<file path="src/rtl/pipe_pkg.sv">
// Shared pipeline constants for the five-stage MIPS core: opcode/funct
// encodings used for control-flow detection, the NOP word, vector addresses
// and the interrupt-injector state type.
package pipe_pkg;

    // Opcodes that redirect the PC (REGIMM covers bltz/bgez and friends).
    localparam logic [5:0] OP_REGIMM = 6'h01;
    localparam logic [5:0] OP_J      = 6'h02;
    localparam logic [5:0] OP_JAL    = 6'h03;
    localparam logic [5:0] OP_BEQ    = 6'h04;
    localparam logic [5:0] OP_BNE    = 6'h05;
    localparam logic [5:0] OP_BLEZ   = 6'h06;
    localparam logic [5:0] OP_BGTZ   = 6'h07;

    // R-type functs that redirect the PC.
    localparam logic [5:0] FN_JR     = 6'h08;
    localparam logic [5:0] FN_JALR   = 6'h09;

    localparam logic [31:0] NOP_WORD  = 32'h0000_0000;

    // Vector addresses selected by the PC stage.
    localparam logic [31:0] VEC_RESET = 32'h8000_0000;
    localparam logic [31:0] VEC_IRQ   = 32'h8000_0004;
    localparam logic [31:0] VEC_EXC   = 32'h8000_0008;

    // PCSrc encoding the PC stage uses for the interrupt vector.
    localparam logic [2:0] PCSRC_IRQ = 3'b100;

    // Cycles a captured control-flow instruction keeps the take blocked:
    // it must clear decode and execute before its redirect is resolved.
    localparam logic [1:0] CF_SHADOW = 2'd2;

    typedef enum logic {
        IRQ_IDLE    = 1'b0,
        IRQ_PENDING = 1'b1
    } irq_state_e;

    // True when the instruction can redirect the PC.
    function automatic logic is_ctrl_flow(input logic [5:0] opcode,
                                          input logic [5:0] funct);
        logic hit;
        hit = 1'b0;
        case (opcode)
            OP_REGIMM, OP_J, OP_JAL,
            OP_BEQ, OP_BNE, OP_BLEZ, OP_BGTZ: hit = 1'b1;
            6'h00: hit = (funct == FN_JR) || (funct == FN_JALR);
            default: hit = 1'b0;
        endcase
        return hit;
    endfunction

endpackage

</file>
<file path="src/rtl/ifid_stage_if.sv">
// Bundle of the IF/ID stage signals. The master side is the fetch/hazard
// logic around the stage; the slave side is the IF/ID register itself.
interface ifid_stage_if;

    logic        datahazard;
    logic        flush;
    logic [31:0] PC;
    logic [31:0] PCplus;
    logic [31:0] Instruction;
    logic        irq;

    logic        irq_take;
    logic [31:0] IFID_Instruction;
    logic [31:0] IFID_PCplus;
    logic        IFID_valid;
    logic        IFID_irq;
    logic [31:0] IFID_EPC;

    modport master (
        output datahazard, flush, PC, PCplus, Instruction, irq,
        input  irq_take, IFID_Instruction, IFID_PCplus, IFID_valid,
               IFID_irq, IFID_EPC
    );

    modport slave (
        input  datahazard, flush, PC, PCplus, Instruction, irq,
        output irq_take, IFID_Instruction, IFID_PCplus, IFID_valid,
               IFID_irq, IFID_EPC
    );

endinterface

</file>
<file path="src/rtl/irq_injector.sv">
// External-interrupt injector: tracks a pending user-mode interrupt and
// fires irq_take only at a safe point with no control flow in the shadow.
module irq_injector
    import pipe_pkg::*;
(
    input  logic       clk,
    input  logic       reset,
    input  logic       irq_i,
    input  logic       pc_kernel_i,
    input  logic       datahazard_i,
    input  logic       flush_i,
    input  logic [5:0] opcode_i,
    input  logic [5:0] funct_i,
    output logic       irq_take_o
);

    irq_state_e state_q;
    logic [1:0] cf_cnt_q;
    logic       cf_load;

    // Take is combinational so the PC mux can switch to the vector in the
    // same cycle; reset outranks it.
    assign irq_take_o = !reset && (state_q == IRQ_PENDING) && irq_i &&
                        !pc_kernel_i && (cf_cnt_q == 2'd0) &&
                        !datahazard_i && !flush_i;

    // A normal load of a branch/jump opens the control-flow shadow.
    assign cf_load = !flush_i && !datahazard_i && !irq_take_o &&
                     is_ctrl_flow(opcode_i, funct_i);

    // Interrupt FSM and control-flow shadow counter.
    always_ff @(posedge clk) begin
        if (reset) begin
            state_q  <= IRQ_IDLE;
            cf_cnt_q <= 2'd0;
        end else begin
            case (state_q)
                IRQ_IDLE:    if (irq_i && !pc_kernel_i) state_q <= IRQ_PENDING;
                IRQ_PENDING: if (irq_take_o || !irq_i)  state_q <= IRQ_IDLE;
                default:     state_q <= IRQ_IDLE;
            endcase

            if (flush_i) begin
                cf_cnt_q <= 2'd0;
            end else if (!datahazard_i) begin
                if (cf_load)
                    cf_cnt_q <= CF_SHADOW;
                else if (cf_cnt_q != 2'd0)
                    cf_cnt_q <= cf_cnt_q - 2'd1;
            end
        end
    end

endmodule

</file>
<file path="src/rtl/ifid_stage.sv">
// IF/ID pipeline register with stall, flush and interrupt-bubble injection.
// Optional feature macro: IFID_IRQ_EN builds the interrupt injector and the
// EPC register; without it irq is ignored and the irq outputs read 0.
module ifid_stage #(
    parameter logic [31:0] NOP_WORD = pipe_pkg::NOP_WORD,
    parameter logic [31:0] RESET_PC = pipe_pkg::VEC_RESET
) (
    input  logic         clk,
    input  logic         reset,
    ifid_stage_if.slave  bus
);

    logic [31:0] instr_q,  instr_d;
    logic [31:0] pcplus_q, pcplus_d;
    logic        valid_q,  valid_d;
    logic        irq_q,    irq_d;
    logic        irq_take;

`ifdef IFID_IRQ_EN
    logic [31:0] epc_q;

    irq_injector u_irq_injector (
        .clk          (clk),
        .reset        (reset),
        .irq_i        (bus.irq),
        .pc_kernel_i  (bus.PC[31]),
        .datahazard_i (bus.datahazard),
        .flush_i      (bus.flush),
        .opcode_i     (bus.Instruction[31:26]),
        .funct_i      (bus.Instruction[5:0]),
        .irq_take_o   (irq_take)
    );

    // Capture the squashed fetch address as the return address at the take.
    always_ff @(posedge clk) begin
        if (reset)
            epc_q <= RESET_PC;
        else if (irq_take)
            epc_q <= bus.PC;
    end

    assign bus.IFID_EPC = epc_q;
`else
    logic unused_irq;

    assign irq_take     = 1'b0;
    assign bus.IFID_EPC = 32'h0;
    assign unused_irq   = ^{bus.irq, bus.PC};
`endif

    // Next-state selection: flush > stall > interrupt take > normal load.
    always_comb begin
        // NOTE: each _d starts from its _q so every path assigns it and no latch is inferred.
        instr_d  = instr_q;
        pcplus_d = pcplus_q;
        valid_d  = valid_q;
        irq_d    = irq_q;
        if (bus.flush) begin
            instr_d  = NOP_WORD;
            pcplus_d = bus.PCplus;
            valid_d  = 1'b0;
            irq_d    = 1'b0;
        end else if (bus.datahazard) begin
            // Load-use stall: everything holds.
        end else if (irq_take) begin
            instr_d  = NOP_WORD;
            pcplus_d = bus.PCplus;
            valid_d  = 1'b0;
            irq_d    = 1'b1;
        end else begin
            instr_d  = bus.Instruction;
            pcplus_d = bus.PCplus;
            valid_d  = 1'b1;
            irq_d    = 1'b0;
        end
    end

    // Pipeline registers with synchronous reset to a bubble.
    always_ff @(posedge clk) begin
        // NOTE: non-blocking assignments so every register updates from pre-edge values.
        if (reset) begin
            instr_q  <= NOP_WORD;
            pcplus_q <= RESET_PC;
            valid_q  <= 1'b0;
            irq_q    <= 1'b0;
        end else begin
            instr_q  <= instr_d;
            pcplus_q <= pcplus_d;
            valid_q  <= valid_d;
            irq_q    <= irq_d;
        end
    end

    assign bus.irq_take         = irq_take;
    assign bus.IFID_Instruction = instr_q;
    assign bus.IFID_PCplus      = pcplus_q;
    assign bus.IFID_valid       = valid_q;
    assign bus.IFID_irq         = irq_q;

endmodule

</file>
<file path="src/flat_wrapper.sv">
// flat-port wrapper written by rule: the top's interface ports become plain ports
module ifid_stage_flat 
#(
    parameter logic [31:0] NOP_WORD = pipe_pkg::NOP_WORD,
    parameter logic [31:0] RESET_PC = pipe_pkg::VEC_RESET
)
  (clk, reset, bus_datahazard, bus_flush, bus_PC, bus_PCplus, bus_Instruction, bus_irq, bus_irq_take, bus_IFID_Instruction, bus_IFID_PCplus, bus_IFID_valid, bus_IFID_irq, bus_IFID_EPC);
  ifid_stage_if bus_i ();
  input  logic clk;
  input  logic reset;
  input wire logic [$bits(bus_i.datahazard)-1:0] bus_datahazard;
  input wire logic [$bits(bus_i.flush)-1:0] bus_flush;
  input wire logic [$bits(bus_i.PC)-1:0] bus_PC;
  input wire logic [$bits(bus_i.PCplus)-1:0] bus_PCplus;
  input wire logic [$bits(bus_i.Instruction)-1:0] bus_Instruction;
  input wire logic [$bits(bus_i.irq)-1:0] bus_irq;
  output wire logic [$bits(bus_i.irq_take)-1:0] bus_irq_take;
  output wire logic [$bits(bus_i.IFID_Instruction)-1:0] bus_IFID_Instruction;
  output wire logic [$bits(bus_i.IFID_PCplus)-1:0] bus_IFID_PCplus;
  output wire logic [$bits(bus_i.IFID_valid)-1:0] bus_IFID_valid;
  output wire logic [$bits(bus_i.IFID_irq)-1:0] bus_IFID_irq;
  output wire logic [$bits(bus_i.IFID_EPC)-1:0] bus_IFID_EPC;
  assign bus_i.datahazard = bus_datahazard;
  assign bus_i.flush = bus_flush;
  assign bus_i.PC = bus_PC;
  assign bus_i.PCplus = bus_PCplus;
  assign bus_i.Instruction = bus_Instruction;
  assign bus_i.irq = bus_irq;
  assign bus_irq_take = bus_i.irq_take;
  assign bus_IFID_Instruction = bus_i.IFID_Instruction;
  assign bus_IFID_PCplus = bus_i.IFID_PCplus;
  assign bus_IFID_valid = bus_i.IFID_valid;
  assign bus_IFID_irq = bus_i.IFID_irq;
  assign bus_IFID_EPC = bus_i.IFID_EPC;
  ifid_stage #(.NOP_WORD(NOP_WORD), .RESET_PC(RESET_PC)) u_core (.clk(clk), .reset(reset), .bus(bus_i));
endmodule
</file>
<file path="config.mk">
export PLATFORM = ihp-sg13g2
export DESIGN_NAME = ifid_stage_flat
export DESIGN_NICKNAME = d
export VERILOG_FILES = /design/src/rtl/pipe_pkg.sv /design/src/rtl/ifid_stage_if.sv /design/src/rtl/irq_injector.sv /design/src/rtl/ifid_stage.sv /design/src/flat_wrapper.sv
export SDC_FILE = /design/constraint.sdc
export NUM_CORES = 1
export LEC_CHECK = 0
export BUFFER_PORTS_ARGS = -buffer_cell sg13g2_buf_2
export CORE_MARGIN = 35
export CORE_UTILIZATION = 42
export CTS_BUF_LIST = sg13g2_buf_2
export DETAILED_ROUTE_END_ITERATION = 8
export MAX_ROUTING_LAYER = Metal4
export PLACE_DENSITY_LB_ADDON = 0.15
export SLEW_MARGIN = 20
export SYNTH_ARGS = -nofsm -noshare
export SYNTH_HDL_FRONTEND = slang
export SYNTH_HIERARCHICAL = 1
export SYNTH_SLANG_ARGS = --single-unit
</file>
<file path="constraint.sdc">
create_clock -name clk -period 0.8 [get_ports clk]
set_input_delay 0.12 -clock clk [delete_from_list [all_inputs] [get_ports clk]]
set_output_delay 0.12 -clock clk [all_outputs]
set_load 0.01 [all_outputs]
</file>
==> results.cfg, run 1 <==
[synth]
synthCells = 319
synth_seq_area_share = 0.5502
synth_area_um2 = 5788
postSynth.topFlopCell = dfrbpq_1
yosysMostFrequentCell = dfrbpq_1
yosysWarnings = 4
synthTopCellsByCount = dfrbpq_1 (65), nor2b_1 (62), buf_1 (35)
avgSynthCellArea_um2 = 18.14
synth.area.top_cells = dfrbpq_1 (55%), mux2_1 (10%), nor2b_1 (9.7%)
synth_top_area_frac = 0.5502
yosys.area.top_type = dfrbpq_1
synth-seq-cells = 65
ys_types = 16

[cells_and_area]
syn2layout_area_growth_pct = 62.23
design_area_um2 = 9390
drive_above_1_share = 0.3051
nets = 737
diodes = 0
fillers = 617

[flow_run]
cap_viol_max_count = 0

[routing]
drc = 0
drt_iter0_drc = 106
wl_per_cell_um = 26.52
routed_wl_mm = 17.21
via_per_inst = 4.359
ant_nets = 0
vias = 2829
drtPass1Iterations = 4

[global_route]
use_metal3 = 0.09680
first_global_vias = 2795
metal4_usage = 0
grt_max_degree = 17
gr-usage-metal2 = 0.1479
grt-busiest-layer = Metal2
grt_usage = 0.08277
antenna_found_initial = 0
grt_pass1_wl_mm = 22.55
grt_overflow_total = 0

[min_path]
hp-class = in -> reg
hold_start = bus_PCplus[4]
min_path_cells = 3
holdPathEnd = u_core/bus.IFID_PCplus[4]

[sta]
rsz0062_at_grt = yes
fmax_mhz = 1296
hold_viol_final = 0
finClkSkew_ns = 0
hold_ws_ns = 0.04979
finalCriticalPeriod_ns = 0.7719
drv_fanout = 1
setup_viol = 0
relSlewSlack = 0.9303
finalCritPeriodShare = 0.9648
slew_violations = 0
worstMarginPinSlew_ns = 0.1747

[run_status]
violations = fanout limit
run_status = complete, but fails checks

[setup_path]
r2r_end = u_core/bus.IFID_PCplus[21]
crit_buf_inv = 4
crit_path_max_fanout = 2
r2r_start = u_core/bus.IFID_PCplus[21]
start_kind = flop
crit_chain = buf_1 > buf_1 > buf_1 > buf_1 > nor2b_1 > mux2_1
cp_top_family = buffers and inverters
critPathSlowestCell = dfrbpq_2
slowest_delay_ns = 0.21
crit_required_ns = 1.01
reg2reg_depth = 6
worst-endpoint-arrival_ns = 0.98
r2r_setup_slack_ns = 0.03
cp-end-kind = flop
criticalPathCategory = reg -> reg
path_common_cell = buf_1

[clock_tree]
cts_tree = done
clk_pin_slew_worst_paths_ns = 0.06
cts-root-buf = buf_2
cts_buffer_depth = 2
cts_made_buffers = 17
clkLatencyLatePin_ns = 0.32
clock_sinks = 65
htreeDepth = 4

[placed_design]
place_area_um2 = 7635
gp_congestion = 0.6886
post-dp-hpwl_mm = 13.10
port_buffers = 132

[power]
power_density_nw_per_um2 = 738.6
p_total_w = 0.006935
p_switching_w = 0.001247
total_leakage_power_nw = 327.0
p_int_w = 0.005688
power_frac_comb = 0.152
p_clk_frac = 0.181
switching_share = 0.1798
seqPwrFrac = 0.667
peakVddDrop_v = 0.008674

[floorplanning]
dieArea_um2 = 35120
pin_count = 200
core-area_um2 = 13280
die_h_um = 187.4
die_w_um = 187.4
rows = 30
taps = 0
initial_core_util = 0.4358
logic make-up after synthesis:
kind of cell,count (synthesis),synth area share
and+or+nand+nor,130,0.1944
DFF,65,0.5502
buffers and inverters,57,0.1009
AOI/OAI and AO/OA,33,0.05172
muxes,32,0.1003
other,2,0.002508
area by class of cell:
class                      count  area (um2)  area share
clock inverter                15       81.65    0.008696
timing repair buffer         257        3177      0.3384
sequential                    65        3248      0.3459
multi-input combinational    195        2005      0.2135
tie                           99       718.5     0.07652
inverter                       1       5.443   0.0005797
clock buffer                  17       154.2     0.01643
worst max-delay path by stage:
stage | start | slack [ns] | endpoint | cells after the start
floorplan | bus_datahazard | 0.15 | u_core/bus.IFID_PCplus[10] | 4
global placement | bus_datahazard | -0.04 | u_core/bus.IFID_PCplus[26] | 5
detailed placement | bus_datahazard | -0.06 | u_core/bus.IFID_PCplus[24] | 5
CTS | u_core/bus.IFID_PCplus[9] | 0.02 | bus_IFID_PCplus[9] | 1
global route | u_core/bus.IFID_PCplus[12] | -0.02 | bus_IFID_PCplus[12] | 1
finish | u_core/bus.IFID_PCplus[21] | 0.03 | u_core/bus.IFID_PCplus[21] | 6
state kept, by name (all words and copies together) (netlist names):
name and cells:
u_core/bus.IFID_Instruction 32, u_core/bus.IFID_valid 1, u_core/bus.IFID_PCplus 32
per-layer routing:
metal	part of all wire	vias to the layer above	wire length, um
Metal1	-	1583	-
Metal2	0.58	1227	10020
Metal3	0.41	19	7096
Metal4	0.0056	0	97
Metal5	0	-	0
cells in the final DEF (no fill, tap or decap):
cell type	n
nor2b_2	1
buf_16	2
inv_1	16
tiehi	65
mux2_1	32
nand2b_1	32
buf_8	41
nor2b_1	62
buf_2	119
dfrbpq_2	35
tielo	34
a21oi_1	33
or2_1	3
dfrbpq_1	30
nand2_1	32
dlygate4sd3_1	42
buf_1	70
power groups by stage:
stage | Combinational [W] | Sequential (W) | Clock, W
final | 0.00105 | 0.00462 | 0.00126
after global placement | 0.000753 | 0.00465 | 0
after detailed placement | 0.000764 | 0.00465 | 0
after CTS | 0.000864 | 0.00458 | 0.00129
after floorplan | 0.000438 | 0.00468 | 0
after global routing | 0.00114 | 0.00462 | 0.00143
through the flow:
stage	setup TNS [ns]	cells	util	setup WS (ns)
floorplan	0	416	-	0.1461
global placement	-0.9365	533	0.5749	-0.04146
detailed placement	-1.284	533	0.5749	-0.05526
CTS	0	597	0.6320	0.02284
global route	-0.2869	649	0.7070	-0.01883
finish	0	649	0.7070	0.02813
worst min-delay path, cell delays in order:
cell and delay [ns]:
buf_2 0.05, nor2b_1 0.06, mux2_1 0.10
timing repair:
item,in CTS,in global routing
resized for setup,0,67
setup buffers,0,42
setup endpoints to repair,0,64
hold buffers,32,10
hold endpoints to repair,32,10
Power figures use the tool's default switching activity.
==> inputs of run 2 (changes only) <==
Settings changed: RECOVER_POWER set to 100, SLEW_MARGIN 20 to 15.
==> run 2 against run 1 <==
Net effect: the run still ends with fanout limit unresolved; final area is 0.99% lower; utilization is 0.70 points lower; clock power hardly changed; hold slack worse by 0.00089 ns; die area stayed put.
==> results.cfg, run 2 (synthesis gave the netlist of run 1 again) <==
[cells_and_area]
design_area_um2 = 9297
final_util = 0.7000
syn2layout_area_growth_pct = 60.63
register_area_um2 = 3241
final_common_cell = buf_2
multi_input_area_um2 = 2001
final_cells = 649
fillers = 627
diodes = 0
nets = 737
layout_common_cells = buf_2 (119), buf_1 (75), tiehi (65)
drive_above_1_share = 0.2897

[sta]
finClkSkew_ns = 0
fmax_mhz = 1302
finalCritPeriodShare = 0.9599
slew_violations = 0
finalCriticalPeriod_ns = 0.7679
hold_ws_ns = 0.04890
worstMarginPinSlew_ns = 0.1893
rsz0062_at_grt = yes
drv_fanout = 1
hold_viol_final = 0
relSlewSlack = 0.9245
setup_viol = 0

[run_status]
run_status = complete, but fails checks
violations = fanout limit

[floorplanning]
die_h_um = 187.4
dieArea_um2 = 35120
pin_count = 200
rows = 30
core-area_um2 = 13280
die_w_um = 187.4
taps = 0
initial_core_util = 0.4358

[placed_design]
place_inst = 533
gp_congestion = 0.6886
port_buffers = 132
post-dp-hpwl_mm = 13.10
place_area_um2 = 7635

[min_path]
hp-class = in -> reg

[setup_path]
crit_path_max_fanout = 2
crit_chain = buf_1 > buf_1 > buf_1 > buf_1 > nor2b_1 > mux2_1
start_kind = flop
cp-end-kind = flop
path_common_cell = buf_1
critPathSlowestCell = dfrbpq_2
crit_required_ns = 1.01
worst-endpoint-arrival_ns = 0.98
slowest_delay_ns = 0.21
criticalPathCategory = reg -> reg

[power]
p_total_w = 0.006913
p_clk_frac = 0.183
p_switching_w = 0.001250
switching_share = 0.1808
seqPwrFrac = 0.668
power_density_nw_per_um2 = 743.5
peakVddDrop_v = 0.008673
p_int_w = 0.005662
power_frac_comb = 0.149
total_leakage_power_nw = 328.7

[routing]
drt_iter0_drc = 127
drc = 0
via_per_inst = 4.359
wl_per_cell_um = 26.49
ant_nets = 0
routed_wl_mm = 17.19
drtPass1Iterations = 4
vias = 2829

[clock_tree]
clk_pin_slew_worst_paths_ns = 0.06
cts-root-buf = buf_2
cts_made_buffers = 17
clkLatencyLatePin_ns = 0.32
htreeDepth = 4
cts_tree = done
clock_sinks = 65
cts_buffer_depth = 2

[global_route]
first_global_vias = 2795
antenna_found_initial = 0
grt_pass1_wl_mm = 22.55
grt_max_degree = 17
grt_usage = 0.08277
grt_overflow_total = 0

[flow_run]
cap_viol_max_count = 0
==> run 2: cell count changes in the layout (fill, tap and decap cells not counted) <==
cell	before	now
buf_1	70	75
nor2b_1	62	63
nor2b_2	1	0
dfrbpq_1	30	34
buf_8	41	36
dfrbpq_2	35	31
==> run 2: power groups by stage <==
stage,Clock [W],Sequential [W],Combinational [W]
floorplan,0,0.00468,0.000438
detailed placement,0,0.00465,0.000764
global placement,0,0.00465,0.000753
finish,0.00126,0.00462,0.00103
global route,0.00143,0.00462,0.00112
CTS,0.00129,0.00458,0.000864
==> run 2: worst paths after layout <==
check                                       start                              end  slack [ns]  depth (start not counted)
setup reg to reg       u_core/bus.IFID_PCplus[21]       u_core/bus.IFID_PCplus[21]        0.03                          6
setup / recovery       u_core/bus.IFID_PCplus[21]       u_core/bus.IFID_PCplus[21]        0.03                          6
hold reg to reg   u_core/bus.IFID_Instruction[23]  u_core/bus.IFID_Instruction[23]        0.31                          2
hold / removal                      bus_PCplus[4]        u_core/bus.IFID_PCplus[4]        0.05                          3
==> run 2: cell type report <==
class | count | share of cell area
Sequential cell | 65 | 0.3486
Timing Repair Buffer | 257 | 0.3329
Multi-Input combinational cell | 195 | 0.2153
Clock buffer | 17 | 0.01659
Inverter | 1 | 0.0005855
Tie cell | 99 | 0.07728
Clock inverter | 15 | 0.008782
==> run 2: worst max-delay path, delay by kind of cell, from the launching register on <==
kind | cells | cell delay [ns]
buf+inv | 4 | 0.26
flops | 1 | 0.21
mux | 1 | 0.10
simple gates | 1 | 0.09
==> run 2: what timing repair did <==
action,4_1_cts,5_1_grt
setup buffers,0,42
setup endpoints to repair,0,64
endpoints found under the hold margin,32,10
hold buffers,32,10
resized for setup,0,67
==> run 2: layer usage <==
| layer | vias up | GRT usage | wire (um) |
|---|---|---|---|
| Metal5 | - | - | 0 |
| Metal2 | 1223 | 0.1479 | 9928 |
| Metal4 | 0 | 0 | 158 |
| Metal1 | 1583 | - | - |
| Metal3 | 23 | 0.09680 | 7102 |
==> run 2: through the flow <==
stage                     TNS, ns  setup slack (ns)
after floorplan                 0            0.1461
after global placement    -0.9365          -0.04146
after detailed placement   -1.284          -0.05526
after CTS                       0           0.02284
after global routing      -0.3204          -0.01883
final                           0           0.03206
==> inputs of run 3 (changes only) <==
Settings changed: SETUP_SLACK_MARGIN set to 0.05, TNS_END_PERCENT set to 30.
==> run 3 against run 2 <==
Net effect: the flow still finishes with violations (fanout limit); non-clock buffer count shrank 23; first-iteration DRC count shrank 8.7%; hold slack gained 0.0013 ns; final area shrank 2.6%; flip-flop and latch count is the same; total power shrank 0.65%; critical endpoint is now bus_IFID_Instruction[5]; largest cell class unchanged; wire length shrank 2.1%; global-route usage is essentially flat.
==> results.cfg, run 3 (synthesis gave the netlist of run 1 again) <==
[run_status]
run_status = complete, but fails checks
violations = fanout limit

[setup_path]
crit_chain = buf_8
cp_top_family = flip-flops
crit_required_ns = 0.68
crit_path_max_fanout = 2
crit_buf_inv = 1
cp-end-kind = output pin
slowest_delay_ns = 0.22
criticalPathCategory = reg -> out
start_kind = flop
critPathSlowestCell = dfrbpq_1
worst-endpoint-arrival_ns = 0.63

[clock_tree]
cts_buffer_depth = 2
cts_made_buffers = 17
htreeDepth = 4
cts_tree = done
cts-root-buf = buf_2
clk_pin_slew_worst_paths_ns = 0.06
clkLatencyLatePin_ns = 0.32
clock_sinks = 65

[power]
peakVddDrop_v = 0.009168
power_density_nw_per_um2 = 758.6
total_leakage_power_nw = 335.2

[sta]
drv_fanout = 1
setup_ws_ns = 0.05346
fmax_mhz = 1340
tns_ns = 0
relSlewSlack = 0.9241
worstMarginPinSlew_ns = 0.1902
rsz0062_at_grt = yes
setup_viol = 0
slew_violations = 0
finalCritPeriodShare = 0.9332
hold_viol_final = 0
hold_ws_ns = 0.05024
finalCriticalPeriod_ns = 0.7465
finClkSkew_ns = 0

[global_route]
grt_usage = 0.08318
grt_overflow_total = 0
first_global_vias = 2809
antenna_found_initial = 0
grt_max_degree = 17
grt_pass1_wl_mm = 22.67

[routing]
via_per_inst = 4.332
wl_metal2_mm = 9.749
metal3_length_mm = 6.995
wl_per_cell_um = 26.88
vias = 2712
drtPass1Iterations = 4
ant_nets = 0
drc = 0
routed_wl_mm = 16.82
drt_iter0_drc = 116
dr_wl_metal4_um = 80

[floorplanning]
die_h_um = 187.4
taps = 0
dieArea_um2 = 35120
rows = 30
initial_core_util = 0.4358
die_w_um = 187.4
pin_count = 200
core-area_um2 = 13280

[placed_design]
port_buffers = 132
dp_slack_ns = -0.05526
gp_congestion = 0.6886
post-dp-hpwl_mm = 13.10

[cells_and_area]
syn2layout_area_growth_pct = 56.43
fillers = 666
layout_common_cells = buf_2 (124), tiehi (65), nor2b_1 (63)
nets = 714
final_common_cell = buf_2
drive_above_1_share = 0.2891
diodes = 0

[flow_run]
cap_viol_max_count = 0

[min_path]
hp-class = in -> reg
-- run 3: per-layer routing --
metal,GRT usage,vias up,part of all wire
Metal3,0.09670,16,0.42
Metal2,0.1493,1160,0.58
Metal5,-,-,0
Metal4,0,0,0.0048
Metal1,-,1536,-
-- run 3: path summary, 6_finish.rpt --
check / end / cells after the start / startpoint / slack (ns)
max: bus_IFID_Instruction[5] / 1 / u_core/bus.IFID_Instruction[5] / 0.05
min reg2reg: u_core/bus.IFID_Instruction[17] / 2 / u_core/bus.IFID_Instruction[17] / 0.30
max reg2reg: u_core/bus.IFID_PCplus[23] / 3 / u_core/bus.IFID_PCplus[23] / 0.21
min: u_core/bus.IFID_PCplus[4] / 3 / bus_PCplus[4] / 0.05
-- run 3: per-stage QoR --
step           area [um2]  total power [W]  cells  utilization
3_3_place_gp         7635         0.005403    533       0.5749
5_1_grt              9054         0.007129    626       0.6817
2_1_floorplan        6492         0.005113    416            -
6_report             9054         0.006868    626       0.6817
4_1_cts              8511         0.006755    606       0.6408
3_5_place_dp         7635         0.005418    533       0.5749
-- run 3: timing repair --
action | in CTS | in global routing
setup buffers | 9 | 9
hold endpoints to repair | 32 | 11
pin swaps | 0 | 0
gates resized for setup | 8 | 46
hold buffers | 32 | 11
setup endpoints to repair | 55 | 65
-- run 3: power by group --
group	internal [W]	switching [W]	total, W
Combinational	0.000611	0.000387	0.000998
Sequential	0.00455	0.0000585	0.00461
Clock	0.000468	0.000788	0.00126
Total	0.00563	0.00123	0.00687
-- run 3: layout make-up --
cell class | count | area, um2 | area share
Tie cell | 99 | 718.5 | 0.07936
Clock inverter | 15 | 81.65 | 0.009018
Clock buffer | 17 | 154.2 | 0.01703
Inverter | 1 | 5.443 | 0.0006012
Timing Repair Buffer | 234 | 2865 | 0.3164
Sequential cell | 65 | 3228 | 0.3565
Multi-Input combinational cell | 195 | 2001 | 0.2210
